--- config.mk ---
export PLATFORM = asap7
export DESIGN_NAME = ar4_job_scheduler
export DESIGN_NICKNAME = d
export VERILOG_FILES = /design/src/rtl/ar4_job_scheduler.sv
export SDC_FILE = /design/constraint.sdc
export NUM_CORES = 1
export LEC_CHECK = 0
export BUFFER_PORTS_ARGS = -buffer_cell BUFx2_ASAP7_75t_R
export CAP_MARGIN = 30
export CELL_PAD_IN_SITES_DETAIL_PLACEMENT = 1
export CELL_PAD_IN_SITES_GLOBAL_PLACEMENT = 1
export CORE_ASPECT_RATIO = 1.2
export CORE_MARGIN = 1
export CORE_UTILIZATION = 42
export CORNER = TC
export CTS_BUF_LIST = BUFx16f_ASAP7_75t_R
export CTS_CLUSTER_DIAMETER = 15
export DETAILED_ROUTE_END_ITERATION = 6
export PLACE_DENSITY_LB_ADDON = 0.08
export SLEW_MARGIN = 20
export SYNTH_ARGS = -nofsm -noshare
export SYNTH_HDL_FRONTEND = slang
export SYNTH_SLANG_ARGS = --single-unit
--- constraint.sdc ---
# times in ps, capacitances in fF
create_clock -name clk -period 330 [get_ports clk]
set_input_delay 16.5 -clock clk [delete_from_list [all_inputs] [get_ports clk]]
set_output_delay 16.5 -clock clk [all_outputs]
set_load 2 [all_outputs]
--- src/rtl/ar4_job_scheduler.sv ---
// ar4_job_scheduler
// Two-requester round-robin front end for the four-register shift/add unit.
// A granted job is walked through operand load, start, completion wait and a
// timed result display, then reported back to its requester as done or err.
module ar4_job_scheduler #(
  parameter int N           = 16,
  parameter int DISP_CYCLES = 8,
  parameter int TIMEOUT     = 255
) (
  input  logic           clk,
  input  logic           rst,
  input  logic           req0,
  input  logic           req1,
  input  logic [N/2-1:0] a0,
  input  logic [N/2-1:0] x0,
  input  logic [N/2-1:0] a1,
  input  logic [N/2-1:0] x1,
  output logic           done0,
  output logic           done1,
  output logic           err0,
  output logic           err1,
  output logic           busy,
  output logic           ar4_start,
  output logic           ar4_getA,
  output logic           ar4_getX,
  output logic           ar4_putOut,
  output logic [N/2-1:0] ar4_inBus,
  input  logic           ar4_ready
);

  localparam int B    = N / 2;
  localparam int WD_W = $clog2(TIMEOUT + 1);
  localparam int DW_W = $clog2(DISP_CYCLES + 1);

  localparam logic [WD_W-1:0] WD_LIMIT = WD_W'(TIMEOUT);
  localparam logic [DW_W-1:0] DW_LAST  = DW_W'(DISP_CYCLES - 1);

  typedef enum logic [3:0] {
    IDLE,
    LOAD_A,
    LOAD_X,
    START,
    WAIT_LOW,
    WAIT_RDY,
    SHOW,
    DONE,
    ERR
  } stateT;

  stateT           state;
  stateT           nextState;
  logic            lastSrv;     // requester served by the most recent job
  logic            grantIdx;    // requester owning the job in flight
  logic            grantEn;
  logic            grantPick;
  logic [B-1:0]    aLat;
  logic [B-1:0]    xLat;
  logic [WD_W-1:0] wdCnt;
  logic [WD_W-1:0] wdNext;
  logic            wdHit;
  logic [DW_W-1:0] dwellCnt;
  logic            waiting;

  // Round-robin pick: on a tie the requester not served last wins.
  assign grantPick = (req0 && req1) ? ~lastSrv : req1;

  // Watchdog expires on the cycle whose increment would reach TIMEOUT, so the
  // wait states occupy exactly TIMEOUT cycles before ERR.
  assign waiting = (state == WAIT_LOW) || (state == WAIT_RDY);
  assign wdNext  = wdCnt + WD_W'(1);
  assign wdHit   = waiting && (wdNext == WD_LIMIT);

  // State register.
  always_ff @(posedge clk or negedge rst) begin
    // NOTE: sequential state uses non-blocking assignments so every register
    // samples pre-edge values regardless of process ordering.
    if (!rst) state <= IDLE;
    else      state <= nextState;
  end

  // Next-state decode and Moore outputs; all outputs derive from state so a
  // reset forces them low without waiting for a clock.
  always_comb begin
    // NOTE: every output gets a default here so no path through the case
    // statement leaves a signal unassigned and infers a latch.
    nextState  = state;
    grantEn    = 1'b0;
    ar4_getA   = 1'b0;
    ar4_getX   = 1'b0;
    ar4_start  = 1'b0;
    ar4_putOut = 1'b0;
    ar4_inBus  = '0;
    done0      = 1'b0;
    done1      = 1'b0;
    err0       = 1'b0;
    err1       = 1'b0;
    busy       = (state != IDLE);

    unique case (state)
      IDLE: begin
        if (ar4_ready && (req0 || req1)) begin
          grantEn   = 1'b1;
          nextState = LOAD_A;
        end
      end
      LOAD_A: begin
        ar4_getA  = 1'b1;
        ar4_inBus = aLat;
        nextState = LOAD_X;
      end
      LOAD_X: begin
        ar4_getX  = 1'b1;
        ar4_inBus = xLat;
        nextState = START;
      end
      START: begin
        ar4_start = 1'b1;
        nextState = WAIT_LOW;
      end
      WAIT_LOW: begin
        if (wdHit)           nextState = ERR;
        else if (!ar4_ready) nextState = WAIT_RDY;
      end
      WAIT_RDY: begin
        if (wdHit)          nextState = ERR;
        else if (ar4_ready) nextState = SHOW;
      end
      SHOW: begin
        ar4_putOut = 1'b1;
        if (dwellCnt == DW_LAST) nextState = DONE;
      end
      DONE: begin
        done0     = ~grantIdx;
        done1     = grantIdx;
        nextState = IDLE;
      end
      ERR: begin
        err0      = ~grantIdx;
        err1      = grantIdx;
        nextState = IDLE;
      end
      default: nextState = IDLE;
    endcase
  end

  // Control registers: grant owner, round-robin pointer, watchdog, dwell.
  always_ff @(posedge clk or negedge rst) begin
    if (!rst) begin
      lastSrv  <= 1'b1;
      grantIdx <= 1'b0;
      wdCnt    <= '0;
      dwellCnt <= '0;
    end else begin
      if (grantEn) grantIdx <= grantPick;
      if ((state == DONE) || (state == ERR)) lastSrv <= grantIdx;

      if (state == START) wdCnt <= '0;
      else if (waiting)   wdCnt <= wdNext;

      if (state == SHOW) dwellCnt <= (dwellCnt == DW_LAST) ? '0 : dwellCnt + DW_W'(1);
      else               dwellCnt <= '0;
    end
  end

  // Operand capture at the grant edge; later request/operand changes are ignored.
  always_ff @(posedge clk) begin
    // NOTE: these are pure data registers with no reset; they are only seen on
    // ar4_inBus in the load states, which are always preceded by a grant.
    if (grantEn) begin
      aLat <= grantPick ? a1 : a0;
      xLat <= grantPick ? x1 : x0;
    end
  end

endmodule

--- asap7_excerpts/config.mk ---
# From asap7/config.mk (excerpt)
# The design's config.mk overrides what is set with ?=.
export DONT_USE_CELLS          = *x1p*_ASAP7* *xp*_ASAP7*
export DONT_USE_CELLS          += SDF* ICG*
export PLACE_DENSITY ?= 0.60
export MIN_ROUTING_LAYER       ?= M2
export MIN_CLK_ROUTING_LAYER   ?= M4
export MAX_ROUTING_LAYER       ?= M7
--- asap7_excerpts/tech.lef ---
# From asap7/lef/asap7_tech_1x_201209.lef (excerpt)
LAYER M2
  TYPE ROUTING ;
  DIRECTION HORIZONTAL ;
  WIDTH 0.018 ;
  PITCH 0.045 0.036 ;
END M2
LAYER M3
  TYPE ROUTING ;
  DIRECTION VERTICAL ;
  PITCH 0.036 ;
  WIDTH 0.018 ;
END M3
LAYER M4
  TYPE ROUTING ;
  DIRECTION HORIZONTAL ;
  PITCH 0.048 ;
  WIDTH 0.024 ;
END M4
LAYER M5
  TYPE ROUTING ;
  DIRECTION VERTICAL ;
  PITCH 0.048 ;
  WIDTH 0.024 ;
END M5
LAYER M6
  TYPE ROUTING ;
  DIRECTION HORIZONTAL ;
  PITCH 0.064 ;
  WIDTH 0.032 ;
END M6
LAYER M7
  TYPE ROUTING ;
  DIRECTION VERTICAL ;
  PITCH 0.064 ;
  WIDTH 0.032 ;
  TYPE ROUTING ;
  DIRECTION VERTICAL ;
END M7
# From asap7/lef/asap7sc7p5t_28_R_1x_220121a.lef (excerpt)
SITE asap7sc7p5t
  CLASS CORE ;
  SIZE 0.054 BY 0.270 ;
END asap7sc7p5t
--- asap7_excerpts/setRC.tcl ---
# From asap7/setRC.tcl (excerpt)
# kohm/um and fF/um, for estimates until the routed wires are extracted.
set_layer_rc -layer M2 -resistance 4.62311E-02 -capacitance 1.84542E-01
set_layer_rc -layer M3 -resistance 3.63251E-02 -capacitance 1.53955E-01
set_layer_rc -layer M4 -resistance 2.03083E-02 -capacitance 1.89434E-01
set_layer_rc -layer M5 -resistance 1.93005E-02 -capacitance 1.71593E-01
set_layer_rc -layer M6 -resistance 1.18619E-02 -capacitance 1.76146E-01
set_layer_rc -layer M7 -resistance 1.25311E-02 -capacitance 1.47030E-01
set_wire_rc -signal -resistance 3.23151E-02 -capacitance 1.73323E-01
set_wire_rc -clock -resistance 5.13971E-02 -capacitance 1.44549E-01
--- asap7_excerpts/cells.lib ---
/* Excerpt of the cell library that the flow read, with its values unchanged. It holds, for a
   selection of cell families, the type with the most total area after synthesis. Some cells of the
   worst setup path after layout are included. Delay tables are given for some arcs of that path,
   cut to the rows and columns near its slews and loads. Of an arc's conditions, only those that set
   its delay on the path are kept. The other tables are samples, cut to their first index points.
   Units and nominal conditions, the same in each file, are given once. Everything else is left out.
   */
/* asap7/lib/NLDM/asap7sc7p5t_AO_RVT_TT_nldm_211120.lib.gz */
library (asap7sc7p5t_AO_RVT_TT_nldm_211120) {
  delay_model : table_lookup;
  capacitive_load_unit (1,ff);
  leakage_power_unit : "1pW";
  time_unit : "1ps";
  voltage_unit : "1V";
  nom_temperature : 25;
  nom_voltage : 0.7;
  operating_conditions (PVT_0P7V_25C) {
    process : 1;
    temperature : 25;
    voltage : 0.7;
  }
  power_lut_template (power_template_7x7_x1) {
    variable_1 : input_transition_time;
    variable_2 : total_output_net_capacitance;
  }
  cell (AOI21x1_ASAP7_75t_R) {
    area : 0.11664;
    leakage_power () {
      value : 126.959;
    }
    pin (Y) {
      direction : output;
      function : "(!A1 * !B) + (!A2 * !B)";
      internal_power () {
        related_pin : "B";
        when : "(!A1 * !A2)";
        rise_power (power_template_7x7_x1) {
          index_1 ("5, 10, 20");
          index_2 ("0.36, 0.72, 1.44");
          values ( \
            "0.253657, 0.257604, 0.26242", \
            "0.247912, 0.252821, 0.257262", \
            "0.24765, 0.247589, 0.24913" \
          );
        }
      }
    }
    pin (A1) {
      direction : input;
      capacitance : 1.11252;
    }
    pin (A2) {
      direction : input;
      capacitance : 0.963289;
    }
    pin (B) {
      direction : input;
      capacitance : 1.13437;
    }
  }
}
/* asap7/lib/NLDM/asap7sc7p5t_INVBUF_RVT_TT_nldm_220122.lib.gz */
library (asap7sc7p5t_INVBUF_RVT_TT_nldm_211120) {
  lu_table_template (delay_template_7x7_x1) {
    variable_1 : input_net_transition;
    variable_2 : total_output_net_capacitance;
  }
  cell (BUFx3_ASAP7_75t_R) {
    area : 0.08748;
    pin (Y) {
      direction : output;
      function : "A";
      timing () {
        related_pin : "A";
        timing_sense : positive_unate;
        timing_type : combinational;
        cell_fall (delay_template_7x7_x1) {
          index_1 ("20, 40, 80");
          index_2 ("5.76, 11.52");
          values ( \
            "27.9728, 34.4761", \
            "34.4179, 41.1153", \
            "43.3931, 50.3196" \
          );
        }
      }
    }
    pin (A) {
      direction : input;
      capacitance : 0.62959;
    }
  }
  cell (INVx2_ASAP7_75t_R) {
    area : 0.05832;
    pin (Y) {
      direction : output;
      function : "!A";
      timing () {
        related_pin : "A";
        timing_sense : negative_unate;
        timing_type : combinational;
        cell_fall (delay_template_7x7_x1) {
          index_1 ("40, 80, 160");
          index_2 ("2.88, 5.76, 11.52");
          values ( \
            "17.2747, 24.2315, 34.7631", \
            "22.9061, 32.6405, 46.77", \
            "30.1373, 43.4081, 62.7872" \
          );
        }
      }
    }
    pin (A) {
      direction : input;
      capacitance : 1.19281;
    }
  }
}
/* asap7/lib/NLDM/asap7sc7p5t_OA_RVT_TT_nldm_211120.lib.gz */
library (asap7sc7p5t_OA_RVT_TT_nldm_211120) {
  lu_table_template (delay_template_7x7_x1) {
    variable_1 : input_net_transition;
    variable_2 : total_output_net_capacitance;
  }
  cell (OA211x2_ASAP7_75t_R) {
    area : 0.11664;
    leakage_power () {
      value : 158.446;
    }
    pin (Y) {
      direction : output;
      function : "(A1 * B * C) + (A2 * B * C)";
    }
    pin (A1) {
      direction : input;
      capacitance : 0.488092;
    }
    pin (A2) {
      direction : input;
      capacitance : 0.516908;
    }
    pin (B) {
      direction : input;
      capacitance : 0.393812;
    }
    pin (C) {
      direction : input;
      capacitance : 0.404454;
    }
  }
  cell (OAI22x1_ASAP7_75t_R) {
    area : 0.1458;
    pin (Y) {
      direction : output;
      function : "(!A1 * !A2) + (!B1 * !B2)";
      timing () {
        related_pin : "A2";
        timing_sense : negative_unate;
        timing_type : combinational;
        when : "(!A1 * B1 * !B2)";
        cell_rise (delay_template_7x7_x1) {
          index_1 ("20, 40");
          index_2 ("0.72, 1.44");
          values ( \
            "14.684, 17.8365", \
            "18.8401, 23.1228" \
          );
        }
      }
    }
    pin (A1) {
      direction : input;
      capacitance : 1.07027;
    }
    pin (A2) {
      direction : input;
      capacitance : 1.2082;
    }
    pin (B1) {
      direction : input;
      capacitance : 0.978748;
    }
    pin (B2) {
      direction : input;
      capacitance : 1.12179;
    }
  }
}
/* asap7/lib/NLDM/asap7sc7p5t_SEQ_RVT_TT_nldm_220123.lib */
library (asap7sc7p5t_SEQ_RVT_TT_nldm_220123) {
  lu_table_template (delay_template_7x7) {
    variable_1 : input_net_transition;
    variable_2 : total_output_net_capacitance;
  }
  power_lut_template (passive_power_template_7x1) {
    variable_1 : input_transition_time;
  }
  cell (DFFASRHQNx1_ASAP7_75t_R) {
    area : 0.37908;
    leakage_power () {
      value : 288.555;
    }
    pin (QN) {
      direction : output;
      function : "IQN";
      timing () {
        related_pin : "CLK";
        timing_sense : non_unate;
        timing_type : rising_edge;
        cell_rise (delay_template_7x7) {
          index_1 ("10, 20");
          index_2 ("5.76, 11.52");
          values ( \
            "80.8384, 105.117", \
            "84.197, 108.496" \
          );
        }
      }
    }
    pin (CLK) {
      direction : input;
      capacitance : 0.462899;
      internal_power () {
        when : "(!D * !RESETN * !SETN * !QN)";
        rise_power (passive_power_template_7x1) {
          index_1 ("5, 10, 20");
          values ( \
            "0.267014, 0.264108, 0.259228" \
          );
        }
      }
    }
    pin (D) {
      direction : input;
      capacitance : 0.561679;
    }
    pin (RESETN) {
      direction : input;
      capacitance : 0.73979;
    }
    pin (SETN) {
      direction : input;
      capacitance : 1.07945;
    }
    ff (IQN,IQNN) {
      clear : "!SETN";
      clocked_on : "CLK";
      next_state : "!D";
      preset : "!RESETN";
    }
  }
}
/* asap7/lib/NLDM/asap7sc7p5t_SIMPLE_RVT_TT_nldm_211120.lib.gz */
library (asap7sc7p5t_SIMPLE_RVT_TT_nldm_211120) {
  lu_table_template (delay_template_7x7_x1) {
    variable_1 : input_net_transition;
    variable_2 : total_output_net_capacitance;
  }
  cell (NAND2x1_ASAP7_75t_R) {
    area : 0.08748;
    leakage_power () {
      value : 91.2355;
    }
    pin (Y) {
      direction : output;
      function : "(!A) + (!B)";
    }
    pin (A) {
      direction : input;
      capacitance : 0.990183;
    }
    pin (B) {
      direction : input;
      capacitance : 0.990331;
    }
  }
  cell (OR3x1_ASAP7_75t_R) {
    area : 0.08748;
    pin (Y) {
      direction : output;
      function : "(A) + (B) + (C)";
      timing () {
        related_pin : "A";
        timing_sense : positive_unate;
        timing_type : combinational;
        cell_fall (delay_template_7x7_x1) {
          index_1 ("20, 40");
          index_2 ("2.88, 5.76");
          values ( \
            "39.1567, 49.4658", \
            "44.7739, 55.0552" \
          );
        }
      }
    }
    pin (A) {
      direction : input;
      capacitance : 0.591509;
    }
    pin (B) {
      direction : input;
      capacitance : 0.553062;
    }
    pin (C) {
      direction : input;
      capacitance : 0.553348;
    }
  }
}
# Yosys cells after proc, flatten, opt, wreduce, memory -nomap -nowiden
# Cells that the tools add are included.
word_totals:
  regBits: 34
  out_inout_bits: 17
classes:
  bitwise_logic: 2
  eq_ne: 14
  reduce_logical: 10
  n_mux: 25
  add_sub_neg: 2
op_table:
  columns: ["cell", "n"]
  rows:
  - ["4-bit two-way mux", 8]
  - ["8-bit two-way mux", 4]
  - ["4-bit one-hot mux with 7 select lines", 1]
  - ["4-bit by 3-bit == test with 1-bit output, second input constant", 5]
  - ["8-bit one-hot mux with 2 select lines", 1]
  - ["1-bit two-way mux", 11]
  - ["8-bit by 1-bit adder with 8-bit output, second input constant", 1]
  - ["4-bit by 2-bit == test with 1-bit output, second input constant", 2]
  - ["8-bit == test, second input constant", 1]
  - ["3-bit inequality test, second input constant", 2]
  - ["4-bit by 1-bit adder with 4-bit output, second input constant", 1]
  - ["4-bit by 1-bit == test with 1-bit output, second input constant", 1]
  - ["4-bit == test, second input constant", 1]
  - ["4-bit zero test", 1]
  - ["2-bit inequality test, second input constant", 2]
  - ["4-bit AND reduction", 1]
  - ["4-bit nonzero test", 1]
  - ["1-bit logical AND", 3]
  - ["1-bit logical OR", 3]
  - ["1-bit NOT", 2]
  - ["2-bit nonzero test", 1]

# Longest topological paths before layout
logic_depth:
  word_depth: 5
  depth_mapped: 8
  ltp_nobuf: 6

# Worst setup path before layout
# No wires, ideal clock.
synth_timing:
  path_kind: "register to register"
  from: "register state[3]"
  to: "register state[1]"
  setup_ps: 21.7
  path_slack_ps: 76.1
  period_less_slack_ps: 253.9
  stages_incl_launch_ff: 6
  arrival_time_ps: 232.2
  path_cell_list: "DFFASRHQNx1 INVx1 OR4x1 OAI22x1 OR3x1 AND4x2"
synth_between:
  elab_chain_cells: 5
synth_lines:
  columns: ["item", "line_no", "rtl"]
  rows:
  - ["start, declared", "50", "stateT state;"]
  - ["start signal, assigned", "78", "else state <= nextState;"]
  - ["4-bit by 3-bit == test with 1-bit output", "69, 99", null]
  - ["1-bit logical OR", "69", "assign waiting = (state == WAIT_LOW) || (state == WAIT_RDY);"]
  - ["1-bit logical AND", "71", "assign wdHit = waiting && (wdNext == WD_LIMIT);"]
  - ["4-bit two-way mux (tied with other cells)", "125", "if (wdHit) nextState = ERR;"]
  - ["4-bit one-hot mux with 7 select lines / 4-bit AND reduction (equally long branches)", null, null]
# Parallel ways exist; a longest one is shown, timed or not.
# A chain may end at the register's enable or synchronous reset.

# Worst setup path in the final report
layout_timing:
  from: "register state[2]"
  to: "output port ar4_inBus[0]"
layout_between:
  elab_chain_cells: 2
layout_lines:
  columns: ["item", "line_no", "rtl"]
  rows:
  - ["4-bit by 2-bit == test with 1-bit output / 4-bit by 1-bit == test with 1-bit output (equally long branches)", "99", "unique case (state)"]
  - ["8-bit one-hot mux with 2 select lines *", "99", null]
  - ["end, declared", "27", "output logic [N/2-1:0] ar4_inBus,"]
# Every way passes the cells marked *; elsewhere a longest branch is shown, timed or not.

# Use of the excerpt's cells after synthesis
synth_cell_usage:
  columns: ["cell_type", "n", "total_area_um2"]
  rows:
  - ["DFFASRHQNx1", 18, 6.823]
  - ["AOI21x1", 20, 2.333]
  - ["OA211x2", 18, 2.100]
  - ["NAND2x1", 21, 1.837]
  - ["OAI22x1", 9, 1.312]
  - ["OR3x1", 10, 0.875]
  - ["INVx2", 3, 0.175]
  - ["other types (22)", 109, 12.451]
  - ["all cells", 208, 27.906]

# Slew, load and delay along the final worst setup path
# Extracted parasitics: loads include the wires, and delays are computed at the effective capacitance, not at the whole load.
layout_launch:
  path_kind: "register to output"
  launch_clock_arrival_ps: 39.5
layout_path_arcs:
  columns: ["cell_type", "arc", "edges", "input_wire_delay_ps", "input_transition_ps", "output_load_fF", "cell_delay_ps"]
  rows:
  - ["DFFASRHQNx1", "CLK->QN", "rise->rise", 0.0, 10.1, 7.59, 88.2]
  - ["INVx2", "A->Y", "rise->fall", 0.8, 81.4, 3.78, 25.9]
  - ["OR3x1", "A->Y", "fall->fall", 0.2, 31.5, 5.56, 51.6]
  - ["BUFx3", "A->Y", "fall->fall", 0.5, 46.5, 11.11, 41.6]
  - ["OAI22x1", "A2->Y", "fall->rise", 0.9, 31.8, 0.96, 18.4]
  - ["BUFx2", "A->Y", "rise->rise", 0.1, 33.0, 2.42, 27.9]
layout_capture:
  arrival_time_ps: 295.8
  t_required_ps: 313.5
  path_slack_ps: 17.7

==> impl_summary.log <==
[metrics] First DRT Iteration DRCs: 37
[metrics] clk slew on worst S/H paths: about 10 ps
[metrics] Critical Setup Path Class: flop to output port
[metrics] Avg Cell Area, Syn: around 0.13 sq um
[metrics] critical path's largest stage delay: 88 ps
[metrics] startpoint of the lowest-slack register-to-register path: state[0]
[metrics] # nets final: just over 300
[metrics] maximum clock skew at final layout: between 2 and 3 ps
[metrics] Worst Setup Slack, final: 17.74 ps
[metrics] FP Rows: 32
[metrics] I/O Pins: 54
[metrics] largest fanout on the critical path: 10
[metrics] Chip Width: about 9.4 um
[metrics] critical path capture point type: output port
[metrics] final hold viol count: 0
[metrics] CTS root buf: BUFx16f
[metrics] upper clock frequency limit: 3.202 GHz
[metrics] First-pass DRT Iterations: 3
[metrics] total number of vias: approximately 2.1k
[metrics] Crit path arrival time: a little under 300 ps
[metrics] number of clock sinks: 34
[metrics] core occupancy in the finished layout: 0.5484
[metrics] instance area after placement: between 30 and 40 sq um
[metrics] overall power after layout: roughly 0.66 mW
[metrics] end of the worst register-to-register path: state[1]
[metrics] routed length per instance: 1.714 um
[metrics] area growth from synthesis to layout: 25.60%
[metrics] FF+latch count, synth: 34
[metrics] Hold Worst Slack: ~2 ps
[metrics] M4 routed WL: ~56 um
[metrics] CTS buffer count: 5
[metrics] highest-count cells in the layout ignoring fill and taps: 54 x BUFx2, 27 x INVx1, 21 x NAND2x1
[metrics] total detailed-routing wirelength: a little under 600 um
[metrics] GRT Residual Overflow: 0
[metrics] diode insertion count for antenna repair: 0
[metrics] maximum number of pins on one net before global-route repair: 34
[metrics] Period Utilization, post-route: 0.9462
[metrics] post-synthesis cell type count: 29
[metrics] relative slew slack: 0.4477
[metrics] worst voltage drop across the vdd grid: 0.004064 V
[metrics] maximum buffer depth of the clock tree: 2
[metrics] RD Place Congestion: 0.5966
[metrics] leakage power summed over all cells: ~27 nW
[metrics] Worst Setup EP: ar4_inBus[0]
[metrics] CORE AREA: between 60 and 70 sq um
[metrics] post-placement setup slack: between 50 and 60 ps
[metrics] number of setup violations in the final report: 0
[metrics] startpoint type of the worst setup path: flop
[metrics] HPWL after DPL: 463.5 um
[metrics] wire length of the first global-routing pass: 953 um
[metrics] vias in the first global route: around 2.1k
[metrics] Die ar.: 103.2 sq um
[metrics] worst-path cell chain: INVx2 -> OR3x1 -> BUFx3 -> OAI22x1 -> BUFx2
[metrics] number of cells upsized or downsized after cts: 0
[metrics] final routed DRC violation total: 0
[metrics] number of hold buffers added after cts: 1
[metrics] slew at the pin with the worst max-slew slack: 176.8 ps
[metrics] setup slack of the most critical reg-to-reg path: about 55 ps
[metrics] chip height: between 10 and 15 um
[metrics] status: completed
[metrics] Total GRT Usage: 0.07253
[metrics] number of cells traversed by the worst register-to-register path: 5
[metrics] setup total negative slack: 0 ps
[metrics] Hold/Removal Path Class: input pin to async pin
[metrics] register area share after synthesis: 0.4117
[metrics] total length of routed M3 wires: 299 um
[metrics] minimum clock period: between 300 and 400 ps
[metrics] most frequent standard cell in the layout excluding fill and tap cells: BUFx2
[metrics] finished layout cell area: about 35 sq um
[metrics] routed length on M2: around 200 um
[metrics] post-CTS setup buffers: 0
[metrics] Cell Count, Final, Fillers Out: 339
[metrics] RSZ-0062 raised after global routing: false
[metrics] Vias/cell: approximately 6.1
[metrics] slowest cell on the critical path: DFFASRHQNx1
[metrics] Starting Density: 0.4366
[metrics] gate count after technology mapping: between 200 and 250
[metrics] area of the mapped netlist: approximately 28 sq um
[metrics] yosys warns: 1
[metrics] Clock Latency Late Sink: between 40 and 50 ps
[metrics] fraction of final layout cells with drive strength greater than 1: 0.3564
[metrics] remaining antenna violation count: 0
[metrics] Maximum Capacitance Violations: 0
[metrics] total number of H-tree levels: 2
[metrics] power density over the cells: roughly 19000 nW/um^2
[metrics] required arrival time at the worst endpoint: approximately 310 ps
[metrics] worst setup path startpoint: state[2]
[metrics] TritonCTS clock tree: built
[metrics] instance count after placement with tap cells included: 330
[metrics] port bufs: 53
[metrics] Slew Limit Fails: 0
## power by group
part / switching (mW) / internal, mW
clock network: 0.0522 / 0.106
logic: 0.137 / 0.122
registers: 0.0565 / 0.182
total: 0.245 / 0.411
## Yosys cell counts
| library cell | n | share of area |
|---|---|---|
| INVx1 | 26 | 0.041 |
| NAND2x1 | 21 | 0.066 |
| AOI21x1 | 20 | 0.084 |
| DFFASRHQNx1 | 18 | 0.24 |
| OA211x2 | 18 | 0.075 |
| DFFHQNx1 | 16 | 0.17 |
| OR3x1 | 10 | 0.031 |
| OR4x1 | 10 | 0.037 |
| NOR2x1 | 9 | 0.028 |
| OAI22x1 | 9 | 0.047 |
| BUFx2 | 8 | 0.021 |
| AND3x1 | 6 | 0.019 |
| AND2x2 | 5 | 0.016 |
| OAI21x1 | 5 | 0.021 |
| AO21x1 | 4 | 0.013 |
| AND4x1 | 3 | 0.011 |
| BUFx6f | 3 | 0.016 |
| INVx2 | 3 | 0.0063 |
| OA21x2 | 3 | 0.011 |
| BUFx4f | 2 | 0.0084 |
| AND4x2 | 1 | 0.0042 |
| AND5x1 | 1 | 0.0042 |
| AO21x2 | 1 | 0.0037 |
| INVx8 | 1 | 0.0052 |
| NAND2x2 | 1 | 0.0052 |
| OR2x2 | 1 | 0.0031 |
| TIEHIx1 | 1 | 0.0016 |
| XNOR2x2 | 1 | 0.0057 |
| XOR2x2 | 1 | 0.0057 |
## cells by family (layout without fill, tap and decap cells)
| kind of cell | Yosys count | after routing | share of synthesized area |
|---|---|---|---|
| other | 1 | 18 | 0.001567 |
| and+or+nand+nor | 68 | 68 | 0.2241 |
| buffers and inverters | 43 | 93 | 0.09718 |
| DFF | 34 | 34 | 0.4117 |
| xor gates and xnor gates | 2 | 2 | 0.01149 |
| AOI/OAI and AO/OA | 60 | 60 | 0.2539 |
## worst max-delay path: cells and delay by family, from the launching register on
family,cells,cell delay [ps]
compound gates,1,18
flops,1,88
simple gates,1,52
buf+inv,3,95
## per-layer routing
metal / global-route usage / part of all wire
M2: 0.1369 / 0.34
M3: 0.1500 / 0.51
M5: 0.02697 / 0.043
M4: 0.04082 / 0.096
M6: 0 / 0
M7: 0 / 0
## registers in the layout, summed over array words and instances, names as in the netlist
name	cells
dwellCnt	4
grantIdx	1
state	4
xLat	8
wdCnt	8
lastSrv	1
aLat	8
## how the worst min path moves through the flow
stage                to  slack (ps)  depth (start not counted)
4_1_cts        wdCnt[2]           4                          2
3_3_place_gp   wdCnt[3]          31                          1
6_report       wdCnt[3]           2                          2
2_1_floorplan   lastSrv         -10                          0
3_5_place_dp   wdCnt[2]          32                          1
5_1_grt        wdCnt[2]           4                          2
## final cells by class
class                           instances  area, sq um
Tap cell                               64        1.866
Fill cell                             472        28.87
Inverter                               30        1.458
Timing Repair Buffer                   55        4.024
Tie cell                               18       0.7873
Multi-Input combinational cell        130        13.66
Clock inverter                          3       0.1604
Sequential cell                        34        11.49
Clock buffer                            5        1.604
No activity file was read; power rests on OpenSTA's default activity.
